### src/rtl/lc_pkg.sv
`default_nettype none
// ============================================================================
// Package     : lc_pkg
// Description : Shared definitions for the little-computer control path.
//               It holds the opcode constants, the sequencer state encoding,
//               the instruction classes and the opcode classifier.
// Revision    : 1.0 - initial release
// ============================================================================
package lc_pkg;

    // 4-bit opcode patterns. These are matched against the top four bits of
    // the opcode field.
    localparam logic [3:0] OP_STORE = 4'b1000;
    localparam logic [3:0] OP_BEQ   = 4'b1001;
    localparam logic [3:0] OP_JUMP  = 4'b1010;
    localparam logic [3:0] OP_LOAD  = 4'b1011;
    localparam logic [3:0] OP_HALT  = 4'b1111;

    // Sequencer states. The encoding is explicit so that it stays stable.
    typedef enum logic [2:0] {
        FETCH  = 3'd0,
        DECODE = 3'd1,
        EXEC   = 3'd2,
        MEM    = 3'd3,
        WB     = 3'd4,
        HALT   = 3'd5
    } ctrl_state_t;

    typedef enum logic [2:0] {
        CLS_ALU   = 3'd0,
        CLS_STORE = 3'd1,
        CLS_LOAD  = 3'd2,
        CLS_BEQ   = 3'd3,
        CLS_JUMP  = 3'd4,
        CLS_HALT  = 3'd5,
        CLS_NOP   = 3'd6
    } instr_class_t;

    // Opcodes 00xx and 01xx are ALU operations. Any 1xxx opcode without a
    // dedicated meaning is treated as a NOP.
    function automatic instr_class_t classify(input logic [3:0] op4);
        instr_class_t cls;
        cls = CLS_NOP;
        if (!op4[3]) begin
            cls = CLS_ALU;
        end else begin
            case (op4)
                OP_STORE: cls = CLS_STORE;
                OP_BEQ:   cls = CLS_BEQ;
                OP_JUMP:  cls = CLS_JUMP;
                OP_LOAD:  cls = CLS_LOAD;
                OP_HALT:  cls = CLS_HALT;
                default:  cls = CLS_NOP;
            endcase
        end
        return cls;
    endfunction

endpackage
`default_nettype wire

### src/rtl/op_decode.sv
`default_nettype none
// ============================================================================
// Module      : op_decode
// Description : Combinational opcode decoder. It maps an opcode to its
//               instruction class, the immediate-operand select and the ALU
//               operation field.
// Ports       : op       - opcode field (OP_WIDTH bits)
//               op_class - decoded instruction class
//               itype    - I-type ALU instruction (01xx)
//               alu_op   - ALU operation field
// Revision    : 1.0 - initial release
// ============================================================================
module op_decode
    import lc_pkg::*;
#(
    parameter int OP_WIDTH     = 4,
    parameter int ALU_OP_WIDTH = 2
) (
    input  logic [OP_WIDTH-1:0]     op,
    output instr_class_t            op_class,
    output logic                    itype,
    output logic [ALU_OP_WIDTH-1:0] alu_op
);

    assign op_class = classify(op[OP_WIDTH-1 -: 4]);
    assign itype    = ~op[OP_WIDTH-1] & op[OP_WIDTH-2];
    assign alu_op   = op[OP_WIDTH-3 -: ALU_OP_WIDTH];

endmodule
`default_nettype wire

### src/rtl/multicycle_control.sv
`default_nettype none
// ============================================================================
// Module      : multicycle_control
// Description : Multi-cycle control sequencer. The state sequence is
//               FETCH / DECODE / EXEC / MEM / WB / HALT. It drives the
//               datapath enables and a req/ack memory handshake, and it
//               keeps a retired-instruction counter.
// Ports       : clk, rst_n        - clock and asynchronous active-low reset
//               instr             - instruction register contents
//               alu_zero          - ALU zero flag, used by BEQ in EXEC
//               mem_ack           - memory has completed the current request
//               resume            - pulse that leaves HALT
//               mem_req/mem_we/mem_is_fetch - memory request signals
//               ir_en, pc_en, pc_src        - IR and PC update controls
//               reg_write_en, wb_from_mem   - register writeback controls
//               itype, alu_op               - ALU controls, meaningful in EXEC
//               halted, instret             - status outputs
// Revision    : 1.0 - initial release
// ============================================================================
module multicycle_control
    import lc_pkg::*;
#(
    parameter int INSTR_WIDTH  = 16,
    parameter int OP_WIDTH     = 4,
    parameter int ALU_OP_WIDTH = 2,
    parameter int CNT_WIDTH    = 32
) (
    input  logic                    clk,
    input  logic                    rst_n,
    input  logic [INSTR_WIDTH-1:0]  instr,
    input  logic                    alu_zero,
    input  logic                    mem_ack,
    input  logic                    resume,
    output logic                    mem_req,
    output logic                    mem_we,
    output logic                    mem_is_fetch,
    output logic                    ir_en,
    output logic                    pc_en,
    output logic                    pc_src,
    output logic                    reg_write_en,
    output logic                    wb_from_mem,
    output logic                    itype,
    output logic [ALU_OP_WIDTH-1:0] alu_op,
    output logic                    halted,
    output logic [CNT_WIDTH-1:0]    instret
);

    ctrl_state_t             r_state;
    ctrl_state_t             w_next_state;
    logic [CNT_WIDTH-1:0]    r_instret;

    instr_class_t            w_class;
    logic                    w_itype;
    logic [ALU_OP_WIDTH-1:0] w_alu_op;
    logic                    w_retire;

    logic w_mem_req, w_mem_we, w_mem_is_fetch, w_ir_en, w_pc_en, w_pc_src;
    logic w_reg_write_en, w_wb_from_mem, w_halted;

    // Operand bits are not used by the control path.
    logic w_unused_operand;
    assign w_unused_operand = ^instr[INSTR_WIDTH-OP_WIDTH-1:0];

    op_decode #(
        .OP_WIDTH     (OP_WIDTH),
        .ALU_OP_WIDTH (ALU_OP_WIDTH)
    ) u_op_decode (
        .op       (instr[INSTR_WIDTH-1 -: OP_WIDTH]),
        .op_class (w_class),
        .itype    (w_itype),
        .alu_op   (w_alu_op)
    );

    always_comb begin
        w_next_state   = r_state;
        w_retire       = 1'b0;
        w_mem_req      = 1'b0;
        w_mem_we       = 1'b0;
        w_mem_is_fetch = 1'b0;
        w_ir_en        = 1'b0;
        w_pc_en        = 1'b0;
        w_pc_src       = 1'b0;
        w_reg_write_en = 1'b0;
        w_wb_from_mem  = 1'b0;
        w_halted       = 1'b0;

        case (r_state)
            FETCH: begin
                w_mem_req      = 1'b1;
                w_mem_is_fetch = 1'b1;
                if (mem_ack) begin
                    // IR load and PC+1 share the acknowledging cycle.
                    w_ir_en      = 1'b1;
                    w_pc_en      = 1'b1;
                    w_next_state = DECODE;
                end
            end
            DECODE: begin
                if (w_class == CLS_HALT) begin
                    // HALT retires as soon as it is recognised.
                    w_retire     = 1'b1;
                    w_next_state = HALT;
                end else begin
                    w_next_state = EXEC;
                end
            end
            EXEC: begin
                case (w_class)
                    CLS_ALU:   w_next_state = WB;
                    CLS_STORE,
                    CLS_LOAD:  w_next_state = MEM;
                    CLS_BEQ: begin
                        w_pc_en      = alu_zero;
                        w_pc_src     = 1'b1;
                        w_retire     = 1'b1;
                        w_next_state = FETCH;
                    end
                    CLS_JUMP: begin
                        w_pc_en      = 1'b1;
                        w_pc_src     = 1'b1;
                        w_retire     = 1'b1;
                        w_next_state = FETCH;
                    end
                    default: begin
                        w_retire     = 1'b1;
                        w_next_state = FETCH;
                    end
                endcase
            end
            MEM: begin
                w_mem_req = 1'b1;
                w_mem_we  = (w_class == CLS_STORE);
                if (mem_ack) begin
                    if (w_class == CLS_STORE) begin
                        w_retire     = 1'b1;
                        w_next_state = FETCH;
                    end else begin
                        w_next_state = WB;
                    end
                end
            end
            WB: begin
                w_reg_write_en = 1'b1;
                w_wb_from_mem  = (w_class == CLS_LOAD);
                w_retire       = 1'b1;
                w_next_state   = FETCH;
            end
            HALT: begin
                w_halted = 1'b1;
                if (resume) begin
                    w_next_state = FETCH;
                end
            end
            default: w_next_state = FETCH;
        endcase
    end

    always_ff @(posedge clk or negedge rst_n) begin
        if (!rst_n) begin
            r_state   <= FETCH;
            r_instret <= '0;
        end else begin
            r_state <= w_next_state;
            if (w_retire) begin
                r_instret <= r_instret + CNT_WIDTH'(1);
            end
        end
    end

    // All outputs are gated by rst_n. This forces them to zero while reset is
    // active, so a request that is in flight drops asynchronously.
    assign mem_req      = rst_n & w_mem_req;
    assign mem_we       = rst_n & w_mem_we;
    assign mem_is_fetch = rst_n & w_mem_is_fetch;
    assign ir_en        = rst_n & w_ir_en;
    assign pc_en        = rst_n & w_pc_en;
    assign pc_src       = rst_n & w_pc_src;
    assign reg_write_en = rst_n & w_reg_write_en;
    assign wb_from_mem  = rst_n & w_wb_from_mem;
    assign halted       = rst_n & w_halted;
    assign itype        = rst_n & w_itype;
    assign alu_op       = {ALU_OP_WIDTH{rst_n}} & w_alu_op;
    assign instret      = r_instret;

endmodule
`default_nettype wire

### config.mk
export PLATFORM = ihp-sg13g2
export DESIGN_NAME = multicycle_control
export DESIGN_NICKNAME = d
export VERILOG_FILES = /design/src/rtl/lc_pkg.sv /design/src/rtl/op_decode.sv /design/src/rtl/multicycle_control.sv
export SDC_FILE = /design/constraint.sdc
export NUM_CORES = 1
export LEC_CHECK = 0
export BUFFER_PORTS_ARGS = -buffer_cell sg13g2_buf_4
export CORE_MARGIN = 35
export CORE_UTILIZATION = 32
export DETAILED_ROUTE_END_ITERATION = 10
export PLACE_DENSITY = 0.57
export SYNTH_ARGS = -nofsm -noshare
export SYNTH_HDL_FRONTEND = slang
export SYNTH_HIERARCHICAL = 1
export SYNTH_SLANG_ARGS = --single-unit
### constraint.sdc
create_clock -name clk -period 1.6 [get_ports clk]
set_input_delay 0.08 -clock clk [delete_from_list [all_inputs] [get_ports clk]]
set_output_delay 0.08 -clock clk [all_outputs]
set_load 0.005 [all_outputs]
==> results.json <==
{
  "route.vias.total": 1704,
  "crit_type": "flop to flop",
  "grt_antenna_before_repair": 0,
  "max-slew-margin-rel": 0.883,
  "hold_violations": 0,
  "final_nets": 316,
  "nWellTaps": 0,
  "clkLatencyLatePin_ns": 0.23,
  "synth_cell_types": 28,
  "yosysSeqAreaShare": 0.484,
  "hold_slack_ns": 0.0657,
  "final_common_cell": "buf_4",
  "drtAntennaViolNets": 0,
  "rows": 27,
  "crit_fanout": 7,
  "multi_input_area_sq_um": 1630,
  "setup_viol_count_final": 0,
  "clockBufferDepth": 2,
  "crit_required_ns": 1.70,
  "cts_root_buffer": "buf_4",
  "metal4_length_um": 55,
  "fp.coreArea_sq_um": 10700,
  "cts_resized": 0,
  "grt_pass1_vias": 1817,
  "fmax_ghz": 0.717,
  "cts_num_sinks": 35,
  "cp-start-kind": "flop",
  "skew_ns": 0.00427,
  "die_y_um": 175,
  "num_antenna_cells": 0,
  "netlist_area_sq_um": 3550,
  "fin_crit_sh": 0.872,
  "crit_buf_inv": 3,
  "cp_cell_sequence": "buf_1 -> nor2b_2 -> o21ai_1 -> a21oi_1 -> o21ai_1 -> buf_4 -> buf_2 -> nor4_1 -> xor2_1",
  "worstHoldPathType": "input pin to asynchronous set/reset pin",
  "layout-drive-gt1-share": 0.238,
  "setup_slack_ns": 0.204,
  "place_ws_ns": 0.00844,
  "cp-end-kind": "flop",
  "cap_violations": 0,
  "io_pins": 65,
  "drtPass1Iterations": 4,
  "arrival_ns": 1.49,
  "overflow": 0,
  "crit_top_cell": "o21ai_1",
  "power_density_nw_per_um2": 487,
  "gp_congestion": 0.518,
  "power.leakage_nw": 407,
  "syn_inst": 220,
  "wl_metal2_mm": 3.74,
  "final_max_slew_viol_count": 0,
  "ff_latch_area_sq_um": 1710,
  "postCtsSetupBuffers": 0,
  "irDropWorstVdd_mv": 3.08,
  "synth_area_per_cell_sq_um": 16.1,
  "dp_cells": 284,
  "synth-warning-count": 4,
  "finalSetupTns_ns": 0,
  "drcViolationCount": 0,
  "mostFrequentLayoutCells": "buf_4, dfrbpq_1, inv_1, xor2_1, nor3_1",
  "drt_iter0_drc": 98,
  "worst_pin_slew_ns": 0.293,
  "clkTransAtPathRegs_ns": 0.04,
  "wirelength_mm": 7.66,
  "metal3_length_mm": 3.86,
  "via_per_inst": 5.72,
  "initial_utilization": 0.330,
  "htreeDepth": 3,
  "fin_crit_ns": 1.40,
  "status": "finished clean",
  "grt_max_degree": 9,
  "cts_hold_buf": 0,
  "cts_tree": "built",
  "syn_nets": 241,
  "ys_ff_latch": 35,
  "stdcell_count": 298,
  "port_buffers": 52,
  "numCtsBuffers": 9,
  "dieArea_sq_um": 30700,
  "grt_pass1_wl_mm": 11.9,
  "dp.final_hpwl_mm": 6.35,
  "grt.total_usage": 0.0346,
  "rsz0062_at_grt": "no",
  "drv_fanout": 0,
  "cp_top_family": "buffers and inverters",
  "slowest_delay_ns": 0.20,
  "area_growth_pct": 28.7,
  "synth_ff_type": "dfrbpq_1",
  "post_drt_wl_per_cell_um": 25.7,
  "fp.dieW_um": 175,
  "cpMaxStageDelayCell": "dfrbpq_1",
  "n_fill_cell": 678
}
[metal layers]
layer	vias up	global-route usage	part of all wire
Metal1	925	-	-
Metal2	763	0.0781	0.49
Metal3	16	0.0617	0.50
Metal4	0	0	0.0072
Metal5	-	0	0
[synthesized netlist by cell type (6+ instances only)]
cell	instances	area (sq um)
a21oi_1	6	54.4
and2_1	6	54.4
dfrbpq_1	35	1710
inv_1	20	109
nand2_1	13	94.3
nand3_1	7	63.5
nand4_1	6	65.3
nor2_1	11	79.8
nor2b_1	7	63.5
nor3_1	19	172
nor4_1	14	152
o21ai_1	9	81.6
xnor2_1	13	189
xor2_1	20	290
[through the flow]
step	area, sq um	util	power (mW)
6_report	4560	0.425	2.22
5_1_grt	4560	0.425	2.34
4_1_cts	4560	0.425	2.25
3_5_place_dp	4400	0.410	1.83
3_3_place_gp	4400	0.410	1.83
2_1_floorplan	3550	-	1.60
[sequential cells by signal (all words and copies together) (netlist names)]
register	cells
instret	32
r_state	3
[worst paths after layout]
check                                 start     endpoint  slack, ns  cells after the start
worst max-delay path             r_state[0]  instret[27]       0.20                      9
worst min-delay path                  rst_n   r_state[2]       0.07                      1
worst max register to register   r_state[0]  instret[27]       0.20                      9
worst min register to register  instret[30]  instret[30]       0.29                      1
max in group asynchronous             rst_n   instret[4]       1.10                      3
min in group clk                    mem_ack   r_state[2]       0.12                      3
[layout make-up]
cell class	count	share of cell area
Sequential cell	35	0.376
Multi-Input combinational cell	155	0.357
Timing Repair Buffer	74	0.208
Clock buffer	9	0.0286
Inverter	20	0.0239
Clock inverter	5	0.00597
[power breakdown]
group	internal (mW)	total [mW]	switching, mW
Combinational	0.248	0.476	0.227
Clock	0.215	0.417	0.201
Sequential	1.26	1.33	0.0644
Total	1.73	2.22	0.493
[cell families (layout without fill, tap and decap cells)]
group | count (synthesis) | count (layout) | synth area share
flip-flops | 35 | 35 | 0.484
buffers and inverters | 30 | 108 | 0.0568
AND/OR/NAND/NOR | 101 | 101 | 0.267
AO/OA/AOI/OAI | 21 | 21 | 0.0573
XOR/XNOR | 33 | 33 | 0.135
[worst register-to-register path: stages, from the launching register on]
cell and delay [ns]:
dfrbpq_1 0.20, buf_1 0.13, nor2b_2 0.10, o21ai_1 0.07, a21oi_1 0.14, o21ai_1 0.09, buf_4 0.10, buf_2 0.10
nor4_1 0.19, xor2_1 0.15
(Power assumes the default switching activity.)
